==> src/rtl/spram_arb_if.sv <==
// Bus bundle between the two requesters, the arbiter and the wait-state SRAM.
// slave = arbiter view, master = environment view (requesters plus memory).
interface spram_arb_if #(
  parameter int DW = 8,
  parameter int AW = 8
);
  logic          req0, req1;
  logic          we0, we1;
  logic [AW-1:0] addr0, addr1;
  logic [DW-1:0] wdata0, wdata1;
  logic          ack0, ack1;
  logic          rvalid0, rvalid1;
  logic [DW-1:0] rdata;
  logic          m_ce, m_we, m_oe;
  logic [AW-1:0] m_addr_w, m_addr_r;
  logic [DW-1:0] m_wdata;
  logic [DW-1:0] m_rdata;
  logic          m_valid;

  modport slave (
    input  req0, req1, we0, we1, addr0, addr1, wdata0, wdata1, m_rdata, m_valid,
    output ack0, ack1, rvalid0, rvalid1, rdata,
    output m_ce, m_we, m_oe, m_addr_w, m_addr_r, m_wdata
  );

  modport master (
    output req0, req1, we0, we1, addr0, addr1, wdata0, wdata1, m_rdata, m_valid,
    input  ack0, ack1, rvalid0, rvalid1, rdata,
    input  m_ce, m_we, m_oe, m_addr_w, m_addr_r, m_wdata
  );
endinterface

==> src/rtl/spram_arb.sv <==
// Two-requester round-robin arbiter/sequencer for a stall-capable single-port SRAM.
// Optional WAIT-cycle statistics counters enabled by defining SPRAM_ARB_STAT_EN.
module spram_arb #(
  parameter int DW        = 8,
  parameter int AW        = 8,
  parameter int MAX_BURST = 4
) (
  input  logic        clk,
  input  logic        rst,
  spram_arb_if.slave  bus
`ifdef SPRAM_ARB_STAT_EN
  ,
  output logic [15:0] stall_cnt0,
  output logic [15:0] stall_cnt1
`endif
);

  typedef enum logic [1:0] {S_IDLE, S_ISSUE, S_WAIT} state_t;

  state_t        r_state;
  logic          r_win, r_we, r_rr, r_last;
  logic [AW-1:0] r_addr;
  logic [DW-1:0] r_wdata, r_rdata;
  logic [3:0]    r_burst;
  logic          r_ack0, r_ack1, r_rvalid0, r_rvalid1;
  logic          r_m_ce, r_m_we, r_m_oe;

  logic          w_req0, w_req1, w_win, w_we, w_done;
  logic [AW-1:0] w_addr;
  logic [DW-1:0] w_wdata;
  logic [3:0]    w_burst;

  // A read is acked in the IDLE cycle that follows it, while the requester
  // still holds req; masking stops that same request being granted twice.
  assign w_req0 = bus.req0 & ~r_ack0;
  assign w_req1 = bus.req1 & ~r_ack1;

  always_comb begin
    w_win = w_req1;
    if (w_req0 && w_req1)
      w_win = (r_burst == 4'(MAX_BURST)) ? ~r_last : r_rr;
  end

  assign w_we    = w_win ? bus.we1    : bus.we0;
  assign w_addr  = w_win ? bus.addr1  : bus.addr0;
  assign w_wdata = w_win ? bus.wdata1 : bus.wdata0;
  assign w_burst = (w_win != r_last)             ? 4'd1 :
                   (r_burst == 4'(MAX_BURST))    ? r_burst : r_burst + 4'd1;
  assign w_done  = bus.m_valid &&
                   ((r_state == S_ISSUE && !r_we) || r_state == S_WAIT);

  always_ff @(posedge clk or negedge rst) begin
    if (!rst) begin
      r_state   <= S_IDLE;
      r_win     <= 1'b0;
      r_we      <= 1'b0;
      r_rr      <= 1'b0;
      r_last    <= 1'b0;
      r_addr    <= '0;
      r_wdata   <= '0;
      r_rdata   <= '0;
      r_burst   <= 4'd0;
      r_ack0    <= 1'b0;
      r_ack1    <= 1'b0;
      r_rvalid0 <= 1'b0;
      r_rvalid1 <= 1'b0;
      r_m_ce    <= 1'b0;
      r_m_we    <= 1'b0;
      r_m_oe    <= 1'b0;
    end else begin
      r_ack0    <= 1'b0;
      r_ack1    <= 1'b0;
      r_rvalid0 <= 1'b0;
      r_rvalid1 <= 1'b0;
      case (r_state)
        S_IDLE: begin
          if (w_req0 || w_req1) begin
            r_win   <= w_win;
            r_we    <= w_we;
            r_addr  <= w_addr;
            r_wdata <= w_wdata;
            r_rr    <= ~w_win;
            r_last  <= w_win;
            r_burst <= w_burst;
            r_m_ce  <= 1'b1;
            r_m_we  <= w_we;
            r_m_oe  <= ~w_we;
            // Writes are acknowledged in the ISSUE cycle itself.
            r_ack0  <= w_we & ~w_win;
            r_ack1  <= w_we & w_win;
            r_state <= S_ISSUE;
          end
        end
        S_ISSUE: begin
          if (r_we || bus.m_valid) begin
            r_m_ce  <= 1'b0;
            r_m_we  <= 1'b0;
            r_m_oe  <= 1'b0;
            r_state <= S_IDLE;
          end else begin
            r_state <= S_WAIT;
          end
        end
        S_WAIT: begin
          if (bus.m_valid) begin
            r_m_ce  <= 1'b0;
            r_m_oe  <= 1'b0;
            r_state <= S_IDLE;
          end
        end
        default: r_state <= S_IDLE;
      endcase
      if (w_done) begin
        r_rdata   <= bus.m_rdata;
        r_ack0    <= ~r_win;
        r_ack1    <= r_win;
        r_rvalid0 <= ~r_win;
        r_rvalid1 <= r_win;
      end
    end
  end

  assign bus.ack0     = r_ack0;
  assign bus.ack1     = r_ack1;
  assign bus.rvalid0  = r_rvalid0;
  assign bus.rvalid1  = r_rvalid1;
  assign bus.rdata    = r_rdata;
  assign bus.m_ce     = r_m_ce;
  assign bus.m_we     = r_m_we;
  assign bus.m_oe     = r_m_oe;
  assign bus.m_addr_w = r_addr;
  assign bus.m_addr_r = r_addr;
  assign bus.m_wdata  = r_wdata;

`ifdef SPRAM_ARB_STAT_EN
  logic [15:0] r_stall0, r_stall1;

  always_ff @(posedge clk or negedge rst) begin
    if (!rst) begin
      r_stall0 <= 16'd0;
      r_stall1 <= 16'd0;
    end else if (r_state == S_WAIT) begin
      if (r_win && r_stall1 != 16'hFFFF)
        r_stall1 <= r_stall1 + 16'd1;
      else if (!r_win && r_stall0 != 16'hFFFF)
        r_stall0 <= r_stall0 + 16'd1;
    end
  end

  assign stall_cnt0 = r_stall0;
  assign stall_cnt1 = r_stall1;
`endif

endmodule

==> src/flat_wrapper.sv <==
// flat-port wrapper written by rule: the top's interface ports become plain ports
module spram_arb_flat 
#(
  parameter int DW        = 8,
  parameter int AW        = 8,
  parameter int MAX_BURST = 4
)
  (clk, rst, bus_req0, bus_req1, bus_we0, bus_we1, bus_addr0, bus_addr1, bus_wdata0, bus_wdata1, bus_m_rdata, bus_m_valid, bus_ack0, bus_ack1, bus_rvalid0, bus_rvalid1, bus_rdata, bus_m_ce, bus_m_we, bus_m_oe, bus_m_addr_w, bus_m_addr_r, bus_m_wdata);
  spram_arb_if #(.DW(DW), .AW(AW)) bus_i ();
  input  logic clk;
  input  logic rst;
  input wire logic [$bits(bus_i.req0)-1:0] bus_req0;
  input wire logic [$bits(bus_i.req1)-1:0] bus_req1;
  input wire logic [$bits(bus_i.we0)-1:0] bus_we0;
  input wire logic [$bits(bus_i.we1)-1:0] bus_we1;
  input wire logic [$bits(bus_i.addr0)-1:0] bus_addr0;
  input wire logic [$bits(bus_i.addr1)-1:0] bus_addr1;
  input wire logic [$bits(bus_i.wdata0)-1:0] bus_wdata0;
  input wire logic [$bits(bus_i.wdata1)-1:0] bus_wdata1;
  input wire logic [$bits(bus_i.m_rdata)-1:0] bus_m_rdata;
  input wire logic [$bits(bus_i.m_valid)-1:0] bus_m_valid;
  output wire logic [$bits(bus_i.ack0)-1:0] bus_ack0;
  output wire logic [$bits(bus_i.ack1)-1:0] bus_ack1;
  output wire logic [$bits(bus_i.rvalid0)-1:0] bus_rvalid0;
  output wire logic [$bits(bus_i.rvalid1)-1:0] bus_rvalid1;
  output wire logic [$bits(bus_i.rdata)-1:0] bus_rdata;
  output wire logic [$bits(bus_i.m_ce)-1:0] bus_m_ce;
  output wire logic [$bits(bus_i.m_we)-1:0] bus_m_we;
  output wire logic [$bits(bus_i.m_oe)-1:0] bus_m_oe;
  output wire logic [$bits(bus_i.m_addr_w)-1:0] bus_m_addr_w;
  output wire logic [$bits(bus_i.m_addr_r)-1:0] bus_m_addr_r;
  output wire logic [$bits(bus_i.m_wdata)-1:0] bus_m_wdata;
  assign bus_i.req0 = bus_req0;
  assign bus_i.req1 = bus_req1;
  assign bus_i.we0 = bus_we0;
  assign bus_i.we1 = bus_we1;
  assign bus_i.addr0 = bus_addr0;
  assign bus_i.addr1 = bus_addr1;
  assign bus_i.wdata0 = bus_wdata0;
  assign bus_i.wdata1 = bus_wdata1;
  assign bus_i.m_rdata = bus_m_rdata;
  assign bus_i.m_valid = bus_m_valid;
  assign bus_ack0 = bus_i.ack0;
  assign bus_ack1 = bus_i.ack1;
  assign bus_rvalid0 = bus_i.rvalid0;
  assign bus_rvalid1 = bus_i.rvalid1;
  assign bus_rdata = bus_i.rdata;
  assign bus_m_ce = bus_i.m_ce;
  assign bus_m_we = bus_i.m_we;
  assign bus_m_oe = bus_i.m_oe;
  assign bus_m_addr_w = bus_i.m_addr_w;
  assign bus_m_addr_r = bus_i.m_addr_r;
  assign bus_m_wdata = bus_i.m_wdata;
  spram_arb #(.DW(DW), .AW(AW), .MAX_BURST(MAX_BURST)) u_core (.clk(clk), .rst(rst), .bus(bus_i));
endmodule
==> config.mk <==
export PLATFORM = ihp-sg13g2
export DESIGN_NAME = spram_arb_flat
export DESIGN_NICKNAME = d
export VERILOG_FILES = /design/src/rtl/spram_arb_if.sv /design/src/rtl/spram_arb.sv /design/src/flat_wrapper.sv
export SDC_FILE = /design/constraint.sdc
export NUM_CORES = 1
export LEC_CHECK = 0
export ABC_AREA = 1
export BUFFER_PORTS_ARGS = -buffer_cell sg13g2_buf_2
export CORE_ASPECT_RATIO = 0.9
export CORE_MARGIN = 20
export CORE_UTILIZATION = 40
export DETAILED_ROUTE_END_ITERATION = 16
export GPL_ROUTABILITY_DRIVEN = 1
export PLACE_DENSITY_LB_ADDON = 0.15
export SLEW_MARGIN = 20
export SYNTH_ARGS = -nofsm -noshare
export SYNTH_HDL_FRONTEND = slang
export SYNTH_SLANG_ARGS = --single-unit
==> constraint.sdc <==
create_clock -name clk -period 2.5 [get_ports clk]
set_clock_uncertainty 0.2 [all_clocks]
set_input_delay 0.125 -clock clk [delete_from_list [all_inputs] [get_ports clk]]
set_output_delay 0.125 -clock clk [all_outputs]
set_load 0.1 [all_outputs]
== Yosys cells after proc, flatten, opt, wreduce, memory -nomap -nowiden ==
Cells that the tools add are included.

* Register bits: 40
* Input bits: 47
* Output and inout port bits: 39
* Logic and storage cells: 75

* $add $sub $neg: 1
* Eq/ne operators: 8
* Multiplexer cells: 27
* Bitwise gates (word level): 9
* Reductions and logical operators: 15

{| class="wikitable"
|+ Operators with widths
! cell !! count
|-
| 2-to-1 mux 1 bit || 16
|-
| 2-to-1 mux 8 bit || 2
|-
| 2-to-1 mux 4 bit || 2
|-
| 2-to-1 mux 2 bit || 3
|-
| case mux 1 bit (3 select lines) || 2
|-
| case mux 2 bit (3 select lines) || 1
|-
| AND reduction 3 bit || 2
|-
| inverter 1 bit || 5
|-
| adder 4 x 1 -> 4 bit, second input constant || 1
|-
| AND 1 bit || 4
|-
| equality test 4 x 3 -> 1 bit, second input constant || 1
|-
| inequality test 2 x 1 -> 1 bit, second input constant || 2
|-
| inequality test 2 bit, second input constant || 2
|-
| AND reduction 2 bit || 2
|-
| AND reduction 4 bit || 1
|-
| logical AND 1 bit || 3
|-
| logical OR 1 bit || 3
|-
| nonzero test 3 bit || 1
|-
| equality test 2 x 1 -> 1 bit, second input constant || 1
|-
| equality test 2 bit, second input constant || 1
|-
| logical NOT 2 bit || 1
|-
| case mux 1 bit (2 select lines) || 1
|-
| nonzero test 2 bit || 1
|-
| logical NOT 1 bit || 1
|-
| inequality test 1 bit || 1
|}

== Logic depth before layout (Yosys ltp) ==
Gate-level depths: netlist of run 1.

* Word-level depth: 9
* Gate-level depth with buffers: 11
* Mapped depth without buffers: 11

== Worst setup path before layout of run 1 ==
OpenSTA, ideal clock, no wires.

* Path type: reg-to-reg
* Start: register u_core.r_ack0, in the netlist u_core.bus.ack0
* End: register u_core.r_addr[1], in the netlist u_core.bus.m_addr_r[1]
* Library setup time: 0.130 ns
* Data arrival time: 1.154 ns
* Required time: 2.170 ns
* Setup slack: 1.016 ns
* Stages on the path, launching flop included: 10
* Path buffers: 2
* Period minus slack after synthesis: 1.484 ns
* Cell sequence: dfrbpq_1 nand2b_1 inv_1 nor2_1 nor2b_1 buf_8 inv_4 buf_1 a22oi_1 o21ai_1

* Longest elaborated chain between the ends: 5
* Elaborated cells between the ends (all ways): 7

{| class="wikitable"
|+ Ends and longest elaborated chain
! element !! line !! text
|-
| start, declared || spram_arb.sv:25 || <nowiki>logic r_ack0, r_ack1, r_rvalid0, r_rvalid1;</nowiki>
|-
| start signal, assigned || spram_arb.sv:89 || <nowiki>r_ack0 <= w_we & ~w_win;</nowiki>
|-
| start signal, assigned || spram_arb.sv:115 || <nowiki>r_ack0 <= ~r_win;</nowiki>
|-
| inverter 1 bit * || spram_arb.sv:35 || <nowiki>assign w_req0 = bus.req0 & ~r_ack0;</nowiki>
|-
| AND 1 bit * || spram_arb.sv:35 ||
|-
| logical AND 1 bit || spram_arb.sv:40 || <nowiki>if (w_req0 && w_req1)</nowiki>
|-
| 2-to-1 mux 1 bit || spram_arb.sv:40 ||
|-
| 2-to-1 mux 8 bit || spram_arb.sv:45 || <nowiki>assign w_addr = w_win ? bus.addr1 : bus.addr0;</nowiki>
|-
| end signal, assigned || spram_arb.sv:80 || <nowiki>r_addr <= w_addr;</nowiki>
|-
| end, declared || spram_arb.sv:22 || <nowiki>logic [AW-1:0] r_addr;</nowiki>
|}

Mark *: on every way between the ends. The rest lies on a longest branch, timed or not.
A chain may end at the register's enable or synchronous reset.

== Worst setup path in the final report of run 1 ==
* Start: register u_core.r_burst[2]
* End: register u_core.r_addr[2], in the netlist u_core.bus.m_addr_r[2]

* Longest elaborated chain between the ends: 4

{| class="wikitable"
|+ Ends and longest elaborated chain
! element !! line !! text
|-
| start, declared || spram_arb.sv:24 || <nowiki>logic [3:0] r_burst;</nowiki>
|-
| start signal, assigned || spram_arb.sv:84 || <nowiki>r_burst <= w_burst;</nowiki>
|-
| equality test 4 x 3 -> 1 bit || spram_arb.sv:41 || <nowiki>w_win = (r_burst == 4'(MAX_BURST)) ? ~r_last : r_rr;</nowiki>
|-
| 2-to-1 mux 1 bit || spram_arb.sv:41 ||
|-
| 2-to-1 mux 1 bit || spram_arb.sv:40 ||
|-
| 2-to-1 mux 8 bit || spram_arb.sv:45 ||
|}

Every way passes these cells.

==> results by stage, run 1 <==
Worst setup path:
- The most critical setup path has its startpoint at u_core.r_burst[2].
- The critical path data arrival time is 1.86 ns.
- The count of cells along the worst register-to-register path is 12.
- The worst register-to-register path ends at u_core.bus.m_addr_r[2].
- The highest net fanout along the worst path is 8.
- The worst setup path is launched from a register.
- The worst setup path is captured at a register.
- The type of the setup path with the least slack is reg2reg.
- The slack of the worst reg-to-reg path is roughly 0.55 ns.
- The critical path required time is 2.41 ns.
- In this run the worst setup path terminates at u_core.bus.m_addr_r[2].
- The startpoint of the lowest-slack register-to-register path is u_core.r_burst[2].

Floorplanning:
- The total area inside the core boundary comes to 8063 sq um.
- For this configuration, the core starts out at a cell density of 42.30%.
- The number of core rows is 22.
- Measured along the y axis, the die boundary spans 127.6 um.
- The die covers about 18000 sq um.
- The I/O pin total is between 80 and 90.
- The design received a total of 0 well taps at floorplan.
- The die is ~140 um wide.

Timing:
- The remaining max-slew budget at the tightest pin is 90.27%.
- In the final timing run, aggregate negative setup slack is 0 ns.
- The fmax is 512.8 MHz.
- The minimum clock period is 1.950 ns.
- At the pin with the least slew margin, the transition time is 0.2441 ns.
- The number of max-fanout violations in the final report was 0.
- The hold violation total from the final report is 0.
- The period utilization is 78.00%.
- The number of pins with negative max-slew slack in the final report came to 0.
- Setup violations remaining at the end of the flow were counted as 0.
- The final setup slack of the worst path is 0.5499 ns.
- Setup repair after global routing left no endpoint under its margin.

Detailed routing:
- Routed signal wires occupy layers up through Metal4.
- The detailed-route via count is 1676.
- The number of remaining DRC errors is 0.
- The pre-antenna-repair detailed-routing pass consisted of 4 iterations.
- The detailed router's first-iteration violation count is 82.
- The total wire length is 7855 um.
- The Metal3 wire length is about 3500 um.
- Once detail routing completed, the nets flagged for antenna violations numbered 0.
- After detailed routing, the wire length on Metal2 is 4273 um.
- In the detailed route, the total length drawn on Metal4 is 35 um.
- The detail-routed via count per cell is around 5.1.
- Dividing the detail-routed wire length by the instance count gives 23.80 um.

Cells and area:
- The final standard cell utilization of the core is 61.52%.
- Excluding fillers, the count of instances in the completed layout stands at 330.
- The repair_antennas step left the layout with diodes totalling 0.
- Relative to the synthesized area, the layout overhead comes to 45.43%.
- The post-route netlist has 34.24% of its cells at a drive strength greater than 1.
- The count of nets after finishing is approximately 380.
- The commonest non-fill, non-tap cell in the layout is sg13g2_buf_2.
- In the layout the commonest cells are sg13g2_buf_2, sg13g2_dlygate4sd3_1, sg13g2_dfrbpq_1.

Yosys:
- The fraction of synthesized cell area in xor and xnor cells is less than 1%.
- The main combinational cell family by area after synthesis is simple AND/OR/NAND/NOR gates.
- Counting every net in the synthesized netlist gives 239.
- The mean area per synthesized cell is 17.77 sq um.
- Ranked by total cell area, the synthesized netlist is headed by sg13g2_dfrbpq_1, sg13g2_nand2_1, sg13g2_nand3_1.
- The synthesized netlist occupies a cell area of 3411 sq um.
- The share of synthesized area spent on multiplexers is about 4.3%.
- For this run, the number of Yosys warnings is 1.
- The top cell type by area accounts for 57.45% of the synthesized area.
- The number of synthesized register bits is 40.
- The synthesized netlist devotes 6.749% of its cell area to compound gates.
- The number of instances in the synthesized netlist is 192.
- Summing the sequential cell areas from Yosys gives 57.45% of the chip area.
- The netlist uses 24 different library cells.
- The dominant cell type by area after synthesis is sg13g2_dfrbpq_1.
- Of the total synthesized cell area, the portion taken by AND, OR, NAND and NOR gates is a little under a quarter.

Pwr:
- The analysis attributes to cell leakage a power of 233.9 nW.
- The power per unit of standard cell area is 723.0 nW/um^2.
- The maximum VDD drop is 7.284 mV.
- The total power draw is 3.586 mW.

Placement:
- Once placement completed, the tool counted placed cells totaling about 280.
- At the placement stage, the worst setup path has a slack of 0.9173 ns.
- Routability-driven placement finished with a final weighted congestion of 0.5654.
- The detailed placer's ending HPWL is 5869 um.
- Buffers placed on the I/O ports in this run total 85.

Min path:
- The worst min-delay path class is in2reg.

Clock tree:
- The H-tree was split into 3 levels.
- In this run the deepest clock path goes through 2 buffers.
- The number of sinks handled by clock tree synthesis is 40.
- CTS placed an instance of sg13g2_buf_4 at the clock tree root.
- Counting the buffers created by CTS gives 9.
- The post-CTS setup buffer count is 0.
- The TritonCTS clock tree is done.
- For the worst-skew pair, the clock arrives at the later sink with an insertion delay of about 0.22 ns.
- Clock-pin slew was measured on the worst setup and hold paths at 0.04 ns.

Global routing:
- The via count of the first global-routing pass is 1856.
- The total overflow left after global routing is 0.
- The initial antenna violation count was 0.
- The first global-routing pass estimated 11950 um of wire.
- The largest net degree at the start of global routing is 9.
- Global routing used 6.354% of the available tracks.

Run status:
- The run finished with clean final reports.

Run:
- The tool flagged a number of max-cap violations equal to 0.
-- worst max-delay path, stage by stage, from the launching register on --
cell	delay, ns
sg13g2_dfrbpq_1	0.23
sg13g2_inv_4	0.04
sg13g2_nor2_2	0.06
sg13g2_nand2_2	0.08
sg13g2_nand2_1	0.05
sg13g2_nand3_1	0.12
sg13g2_nand2_2	0.11
sg13g2_nand2_2	0.16
sg13g2_inv_4	0.07
sg13g2_buf_1	0.22
sg13g2_nand2_1	0.09
sg13g2_nand3_1	0.04
sg13g2_dlygate4sd3_1	0.36
-- sequential cells by signal, indices dropped and copies added (netlist names), 2 cells and up --
register             cells
u_core.bus.m_addr_r      8
u_core.bus.m_wdata       8
u_core.bus.rdata         8
u_core.r_burst           4
u_core.r_state           2
-- what timing repair did --
action / CTS / global route
hold buffers: 44 / 0
gates resized for setup: 0 / 0
endpoints found under the hold margin: 29 / 0
-- per-layer routing --
| metal | vias to the layer above | global-route usage [%] |
|---|---|---|
| Metal3 | 6 | 10.22 |
| Metal2 | 739 | 16.04 |
| Metal1 | 931 | - |
| Metal5 | - | 0 |
| Metal4 | 0 | 0 |
-- final cells by class --
class                   count  area [sq um]
clock buffers               9         130.6
flip-flops and latches     40          1960
fillers                   418          3103
multi-input cells         123          1181
repair buffers            143          1591
inverters                  15         97.98
-- power by group --
part | total (mW) | internal [mW] | switching (mW)
Combinational | 1.96 | 0.588 | 1.37
Sequential | 1.37 | 1.26 | 0.102
Clock | 0.264 | 0.132 | 0.132
-- stage by stage --
| stage | hold WS, ns | instance area (sq um) |
|---|---|---|
| finish | 0.09139 | 4961 |
| global route | 0.09345 | 4961 |
| CTS | 0.08568 | 4961 |
| detailed placement | 0.07526 | 4111 |
| global placement | 0.07270 | 4111 |
| floorplan | -0.02222 | 3411 |
-- cell families after synthesis --
group / Yosys count
simple gates: 90
flops: 40
buf+inv: 29
mux: 8
xor+xnor: 2
compound gates: 23
-- how the worst min path moves through the flow --
| stage | end | startpoint | depth (start not counted) |
|---|---|---|---|
| after CTS | u_core.r_state[0] | bus_req0 | 5 |
| after global routing | u_core.r_state[0] | bus_req0 | 5 |
| after detailed placement | u_core.r_state[1] | bus_m_valid | 2 |
| after floorplan | u_core.r_state[1] | bus_m_valid | 1 |
| after global placement | u_core.r_state[1] | bus_m_valid | 2 |
| final | u_core.r_state[0] | bus_req0 | 5 |
-- cell usage after synthesis, drive strengths merged --
master  count
a21o        3
a21oi       3
a22oi       6
and2        2
buf        14
dfrbpq     40
inv        15
mux2        8
nand2      49
nand2b      4
nand3      18
nand4       3
nor2        8
nor2b       5
nor3        1
o21ai      11
xnor2       1
xor2        1
(Power assumes the default switching activity.)
==> run 2, diff against run 1 <==
ABC_AREA = 0   (was 1)
clock period = 1.93 ns   (was 2.5 ns; I/O delays follow)
==> run 2 against run 1 <==
  * Setup slack worse by 0.46 ns
  * Non-clock buffer count is 11 higher
  * Flip-flop and latch count stayed put
  * Clock power is 33% higher
  * Synthesized cell count is 17% higher
  * Critical path depth is 5 lower
  * Critical endpoint is now u_core.bus.m_wdata[0]
==> results by stage, run 2 <==
Global routing:
- The initial antenna violation count is 0 (unchanged).
- The via count of the first global-routing pass is 2099 (+13%).
- The largest net degree at the start of global routing came to 9 (unchanged).
- The total global routing track utilization is 6.793% (+0.44 points).
- The remaining global-route overflow was 0 (unchanged).
- The wire length of the first global-routing pass is 13980 um (+17%).

Detailed routing:
- The detailed-route via count is 2020 (+21%).
- The wire length on Metal4 is 273 um (+680%).
- The detailed router's first-iteration violation count is 88 (+7.3%).
- The number of iterations in the first detailed-routing pass was 4 (unchanged).
- The number of nets still failing antenna checks after routing is 0 (unchanged).
- The detail-routed net length per standard cell is 25.33 um (+6.4%).
- The Metal3 wire length came to 3996 um (+13%).
- The number of remaining DRC errors came to 0 (unchanged).
- The detail-routed via count per cell is 5.534 (+9.0%).
- The total wire length is 9244 um (+18%).
- The detailed-routing wirelength on Metal2 was 4970 um (+16%).

Timing:
- The period utilization came to 95.29% (+17 points).
- The pin slew with the least headroom to its limit was 0.2598 ns (+0.01575 ns).
- The final setup slack of the worst path is 0.09083 ns (-0.4591 ns).
- The final sum of negative setup slack is 0 ns (unchanged).
- The count of endpoints failing setup in the final report is 0 (unchanged).
- Setup repair after global routing left no endpoint under its margin.
- The number of pins with negative max-slew slack in the final report is 0 (unchanged).
- The hold violation total from the final report is 0 (unchanged).
- The fmax is 543.7 MHz (+6.0%).
- The remaining max-slew budget at the tightest pin is 89.64% (-0.63 points).
- The minimum clock period is 1.839 ns (-0.1109 ns).
- The number of max-fanout violations in the final report is 0 (unchanged).
- The worst hold slack is 0.1175 ns (+0.02611 ns).

Worst setup path:
- The critical path data arrival time is 1.75 ns (-0.11 ns).
- The launching element type of the critical path is a register.
- The sum of buffers and inverters on the critical path came to 2 (-2).
- The critical path required time was 1.84 ns (-0.57 ns).
- The slowest cell on the critical path is sg13g2_dlygate4sd3_1.
- STA classifies the critical path endpoint as a register.
- The maximum single-stage delay on the critical path is 0.39 ns (+0.03 ns).
- The critical path is of the reg2reg type.
- The signal on the critical path passes through nor2b_2 > a21o_2 > and3_1 > buf_1 > o21ai_1 > a22oi_1 > dlygate4sd3_1.
- Broken down by cell family, the worst path's largest delay share belongs to buffers and inverters.
- The highest net fanout along the worst path was 8 (unchanged).

Cells and area:
- The layout cell share with drive strength beyond 1 is 28.22% (-6.0 points).
- The total of fill cells in the finished design is 460 (+10%).
- The synthesis-to-finish area growth is 41.25%.
- Leaving out fill and tap cells, the most frequent cell in the layout is sg13g2_buf_2.
- The combined area of the multi-input logic cells is 1424 sq um (+21%).
- The top cell types in the final layout, fill and taps aside, are sg13g2_buf_2, sg13g2_dlygate4sd3_1, sg13g2_dfrbpq_1.
- The count of nets after finishing came to 414 (+9.2%).
- The register area is 1960 sq um (unchanged).
- The number of diodes added for antenna fixing is 0 (unchanged).

Placement:
- The pre-CTS setup slack is 0.4888 ns (-0.4286 ns).
- The final RePlAce weighted congestion came to 0.5098 (-9.8%).
- The detailed placer's ending HPWL came to 6745 um (+15%).
- The count of buffers inserted at the top-level ports was 85 (unchanged).

Clock tree:
- TritonCTS built the clock tree.
- The root cell of the clock tree is sg13g2_buf_4.
- The maximum count of clock buffers along a single path was 2 (unchanged).
- The number of H-tree branching levels is 3 (unchanged).
- The clock-pin slew reported for the worst setup and hold paths after clock tree synthesis came to 0.04 ns (about the same).
- The number of CTS-inserted buffers was 9 (unchanged).
- The clock network latency to the later pin of the worst-skew pair is 0.22 ns (about the same).
- The number of sinks handled by clock tree synthesis is 40 (unchanged).

Run:
- The reported max-cap violation count was 0 (unchanged).

Yosys:
- The sequential share of the synthesized area is 52.06% (-5.4 points).
- By area the synthesized netlist is led by sg13g2_dfrbpq_1, sg13g2_a22oi_1, sg13g2_o21ai_1.
- The commonest cells after synthesis are sg13g2_dfrbpq_1, sg13g2_o21ai_1, sg13g2_a22oi_1.
- The number of synthesized register bits is 40 (unchanged).
- The area of the mapped netlist is 3765 sq um (+10%).
- The number of distinct standard cells referenced by the synthesized netlist was 28 (+17%).
- The mean area per synthesized cell is 16.81 sq um (-5.4%).
- The number of instances in the synthesized netlist was 224 (+17%).
- The post-synthesis net count came to 271 (+13%).
- The number of synthesis warnings is 1 (unchanged).
- The proportion of netlist area held by the largest area contributor is 52.06% (-5.4 points).
- The most used flip-flop cell after synthesis is sg13g2_dfrbpq_1.
- The most common cell in the synthesized netlist is sg13g2_dfrbpq_1.
- The largest total area in the synthesized netlist belongs to sg13g2_dfrbpq_1.

Floorplanning:
- The area of the core came to 8847 sq um (+9.7%).
- The total number of tap cells is 0 (unchanged).
- The effective utilization at floorplan is 42.56% (+0.25 points).
- The area of the die is 18780 sq um (+7.2%).
- The x dimension of the die is 142.3 um (+3.6%).
- The I/O pin total is 86 (unchanged).
- The number of core rows is 23 (+4.5%).
- The height of the die is 132.0 um (+3.5%).

Pwr:
- The maximum VDD drop is 7.368 mV (+1.1%).
- The static leakage is 262.2 nW (+12%).
- The power per unit of standard cell area is 922.9 nW/um^2 (+28%).

Run status:
- The run finished with clean final reports.

Min path:
- The worst min-delay path class is reg2reg.
## run 2: worst min-delay path, stage by stage (launching register included)
cell and delay [ns]:
sg13g2_dfrbpq_1 0.19, sg13g2_inv_1 0.03, sg13g2_a22oi_1 0.06
## run 2: power by group
group          switching, mW  internal [mW]
sequential             0.162           1.65
combinational           1.88          0.862
clock                  0.180          0.171
## run 2: repair_timing
action                                  CTS  global route
hold endpoints to repair                 35             0
setup buffers                             0             3
gates resized for setup                   0             2
hold buffers                             44             0
endpoints found under the setup margin    0             6
## run 2: cells by family after synthesis
family                 Yosys count  synth area share [%]
AOI/OAI and AO/OA               70                 18.68
buffers and inverters           45                 10.22
and+or+nand+nor                 59                 14.22
muxes                           10                 4.820
DFF                             40                 52.06
## run 2: worst paths after layout
| kind | end | slack (ns) | from | cells after the start |
|---|---|---|---|---|
| min | u_core.r_we | 0.12 | u_core.r_we | 2 |
| max in group asynchronous | u_core.bus.ack0 | 0.72 | rst | 4 |
| max | u_core.bus.m_wdata[0] | 0.09 | u_core.r_burst[2] | 7 |
| max reg2reg | u_core.bus.m_wdata[0] | 0.09 | u_core.r_burst[2] | 7 |
| min reg2reg | u_core.r_we | 0.12 | u_core.r_we | 2 |
| min in group asynchronous | u_core.r_burst[0] | 0.25 | rst | 2 |
## run 2: layout make-up
type	instances	area share, %
Sequential cell	40	36.85
Timing Repair Buffer	154	31.49
Multi-Input combinational cell	139	26.78
Clock buffer	9	2.457
Inverter	23	2.422
## run 2: through the flow
step / utilization, % / cell area, sq um / power (mW) / cells
2_1_floorplan: - / 3765 / 3.818 / 224
3_5_place_dp: 50.18 / 4440 / 4.242 / 309
5_1_grt: 60.11 / 5318 / 5.136 / 365
6_report: 60.11 / 5318 / 4.908 / 365
3_3_place_gp: 50.18 / 4440 / 4.227 / 309
4_1_cts: 59.78 / 5289 / 4.898 / 362
## run 2: metal layers
metal / track usage [%] / share of wire [%] / up-vias
Metal1: - / - / 1079
Metal2: 17.06 / 54 / 893
Metal3: 10.65 / 43 / 46
Metal4: 0.1716 / 3.0 / 2
Metal5: 0 / 0.043 / -
==> run 3, diff against run 2 <==
PLACE_DENSITY = 0.68   (was default)
PLACE_DENSITY_LB_ADDON = default   (was 0.15)
==> run 3 against run 2 <==
  * Clock-buffer cell count unchanged
  * Maximum frequency is 0.35% higher
  * Clock power down 1%
  * Utilization is 0.18 points lower
  * Sequential power barely moved
  * Final cell count is 0.55% lower
  * Largest cell class unchanged
  * Global-route usage fell by 0.19 points
==> results by stage, run 3 (synthesis gave the netlist of run 2 again) <==
Run:
- The reported max-cap violation count is 0 (unchanged).

Floorplanning:
- The number of core rows was 23 (unchanged).
- The height of the die was 132.0 um (unchanged).
- The area of the core is 8847 sq um (unchanged).
- The I/O pin total is 86 (unchanged).
- The x dimension of the die is 142.3 um (unchanged).
- The effective utilization at floorplan was 42.56% (unchanged).
- The area of the die came to 18780 sq um (unchanged).
- The total number of tap cells is 0 (unchanged).

Timing:
- The remaining max-slew budget at the tightest pin was 89.84% (+0.21 points).
- The pin slew with the least headroom to its limit is 0.2546 ns (-0.005204 ns).
- The minimum clock period came to 1.833 ns (-0.006445 ns).
- The count of endpoints failing setup in the final report is 0 (unchanged).
- The final sum of negative setup slack came to 0 ns (unchanged).
- The number of max-fanout violations in the final report is 0 (unchanged).
- Setup repair after global routing left no endpoint under its margin.
- The number of pins with negative max-slew slack in the final report is 0 (unchanged).
- The worst hold slack is 0.1173 ns (-0.0002540 ns).
- The hold violation total from the final report came to 0 (unchanged).
- The fmax is 545.6 MHz (+0.35%).
- The period utilization came to 94.96% (-0.33 points).

Min path:
- The worst hold path cell count came to 1 (-1).
- The min-delay analysis places its worst path in the category reg2reg.
- The origin of the worst min-delay path is u_core.bus.m_ce.
- For hold timing, the worst endpoint is u_core.bus.m_ce.

Clock tree:
- The number of H-tree branching levels is 3 (unchanged).
- The post-CTS setup buffer count came to 0 (unchanged).
- The number of sinks handled by clock tree synthesis is 40 (unchanged).
- The number of CTS-inserted buffers came to 9 (unchanged).
- The clock-pin slew reported for the worst setup and hold paths after clock tree synthesis is 0.04 ns (about the same).
- The root cell of the clock tree is sg13g2_buf_4.
- The maximum count of clock buffers along a single path is 2 (unchanged).
- TritonCTS built the clock tree.
- The clock network latency to the later pin of the worst-skew pair is 0.22 ns (about the same).

Worst setup path:
- The endpoint identified for the worst register-to-register timing path is u_core.bus.m_wdata[2].
- The critical path data arrival time is 1.74 ns (about the same).
- The startpoint of the lowest-slack register-to-register path is u_core.r_burst[2].
- The count of cells along the worst register-to-register path is 7 (unchanged).
- The maximum single-stage delay on the critical path is 0.38 ns (about the same).
- The highest net fanout along the worst path is 8 (unchanged).
- The worst setup path is of the reg2reg kind.
- The largest individual stage delay along the critical path comes from the cell sg13g2_dlygate4sd3_1.
- The launching element type of the critical path is a register.
- The category of the worst setup path capture point is a register.
- Walking the worst path, the cells encountered are nor2b_2 > a21o_2 > and3_1 > buf_1 > o21ai_1 > a22oi_1 > dlygate4sd3_1.
- The slack of the worst reg-to-reg path is 0.1 ns (about the same).
- The critical path required time is 1.84 ns (about the same).

Pwr:
- The combinational cell fraction of total power came to 55.9% (about the same).
- The maximum VDD drop came to 7.485 mV (+1.6%).
- The power per unit of standard cell area is 923.9 nW/um^2 (+0.11%).
- The total internal power came to 2.681 mW (-0.18%).
- The part of the power in registers is 37.0% (about the same).
- The net switching share of the total power is 45.26% (about the same).
- The static leakage is 260.8 nW (-0.54%).
- The clock group share of total power is 7.1% (about the same).
- The net switching power is 2.217 mW (-0.22%).

Cells and area:
- The combined area of the multi-input logic cells is 1421 sq um (-0.25%).
- The total of fill cells in the finished design is 474 (+3.0%).
- The number of diodes added for antenna fixing is 0 (unchanged).
- The layout cell share with drive strength beyond 1 is 28.37% (+0.16 points).
- The count of nets after finishing is 412 (-0.48%).
- The commonest non-fill, non-tap cell in the layout is sg13g2_buf_2.
- The register area was 1960 sq um (unchanged).
- The synthesis-to-finish area growth is 40.82%.
- The library cells used most frequently in the layout, excluding fill and tap cells, are sg13g2_buf_2, sg13g2_dlygate4sd3_1, sg13g2_dfrbpq_1.

Global routing:
- The total global routing track utilization came to 6.600% (-0.19 points).
- The initial antenna violation count is 0 (unchanged).
- The remaining global-route overflow is 0 (unchanged).
- The wire length of the first global-routing pass is 13630 um (-2.5%).
- The largest net degree at the start of global routing is 9 (unchanged).
- The via count of the first global-routing pass is 2091 (-0.38%).

Run status:
- The flow ran to the end, and the final reports show no timing, DRC or antenna violations.

Detailed routing:
- The wire length on Metal4 is 325 um (+19%).
- The Metal3 wire length is 4079 um (+2.1%).
- The number of remaining DRC errors is 0 (unchanged).
- The detail-routed via count per cell is 5.650 (+2.1%).
- The number of iterations in the first detailed-routing pass was 4 (unchanged).
- The total wire length was 9202 um (-0.45%).
- The detailed-route via count is 2051 (+1.5%).
- The detail-routed net length per standard cell was 25.35 um (about the same).
- The detailed router's first-iteration violation count is 96 (+9.1%).
- The number of nets still failing antenna checks after routing was 0 (unchanged).
- The detailed-routing wirelength on Metal2 is 4772 um (-4.0%).

Placement:
- The detailed placer's ending HPWL came to 6856 um (+1.6%).
- The count of buffers inserted at the top-level ports is 85 (unchanged).
- The final RePlAce weighted congestion is 0.5392 (+5.8%).
==> run 3: changes by cell type in the layout (fill, tap and decap cells not counted), sizes merged <==
cell / delta
buf: -2
==> run 3: worst max-delay path: cells and delay by family (launching register included) <==
family                 cells  cell delay, ns
and+or+nand+nor            2            0.36
buffers and inverters      2            0.59
AOI/OAI and AO/OA          3            0.35
DFF                        1            0.22
==> run 3: layer usage <==
| layer | GRT usage, % | vias to the layer above | part of all wire [%] |
|---|---|---|---|
| Metal1 | - | 1066 | - |
| Metal2 | 16.81 | 925 | 52 |
| Metal3 | 10.29 | 57 | 44 |
| Metal4 | 0 | 3 | 3.5 |
| Metal5 | 0 | - | 0.26 |
==> run 3: layout make-up <==
class | count | share of cell area [%]
clock buffer | 9 | 2.464
inverter | 23 | 2.430
multi-input combinational | 139 | 26.80
sequential | 40 | 36.96
timing repair buffer | 152 | 31.35
==> run 3: worst max-delay path by stage <==
stage / startpoint / end / slack [ns] / depth (start not counted)
floorplan: u_core.bus.ack0 / u_core.r_burst[3] / 0.54 / 5
global placement: bus_req0 / u_core.bus.m_wdata[3] / 0.53 / 8
detailed placement: bus_req0 / u_core.bus.m_wdata[2] / 0.49 / 8
CTS: u_core.bus.ack0 / u_core.bus.m_wdata[5] / 0.14 / 8
global route: u_core.bus.ack0 / u_core.bus.m_wdata[6] / 0.004 / 8
finish: u_core.r_burst[2] / u_core.bus.m_wdata[2] / 0.1 / 7
==> run 3: power groups by stage <==
stage | Clock [mW] | Combinational, mW | Sequential (mW)
detailed placement | 0 | 2.42 | 1.83
global route | 0.385 | 2.88 | 1.84
floorplan | 0 | 1.02 | 2.80
CTS | 0.356 | 2.73 | 1.81
global placement | 0 | 2.41 | 1.81
finish | 0.346 | 2.74 | 1.81
==> run 3: repair_timing <==
item / in CTS / in global routing
hold endpoints to repair: 36 / 0
gates resized for setup: 0 / 1
setup endpoints to repair: 0 / 4
hold buffers: 44 / 0
==> run 3: stage by stage <==
stage	util (%)	setup slack (ns)	cell area [sq um]	instances	power (mW)
3_3_place_gp	50.31	0.5321	4451	310	4.224
5_1_grt	59.93	0.004452	5302	363	5.110
2_1_floorplan	-	0.5367	3765	224	3.818
6_report	59.93	0.09727	5302	363	4.898
3_5_place_dp	50.31	0.4917	4451	310	4.246
4_1_cts	59.91	0.1405	5300	363	4.897
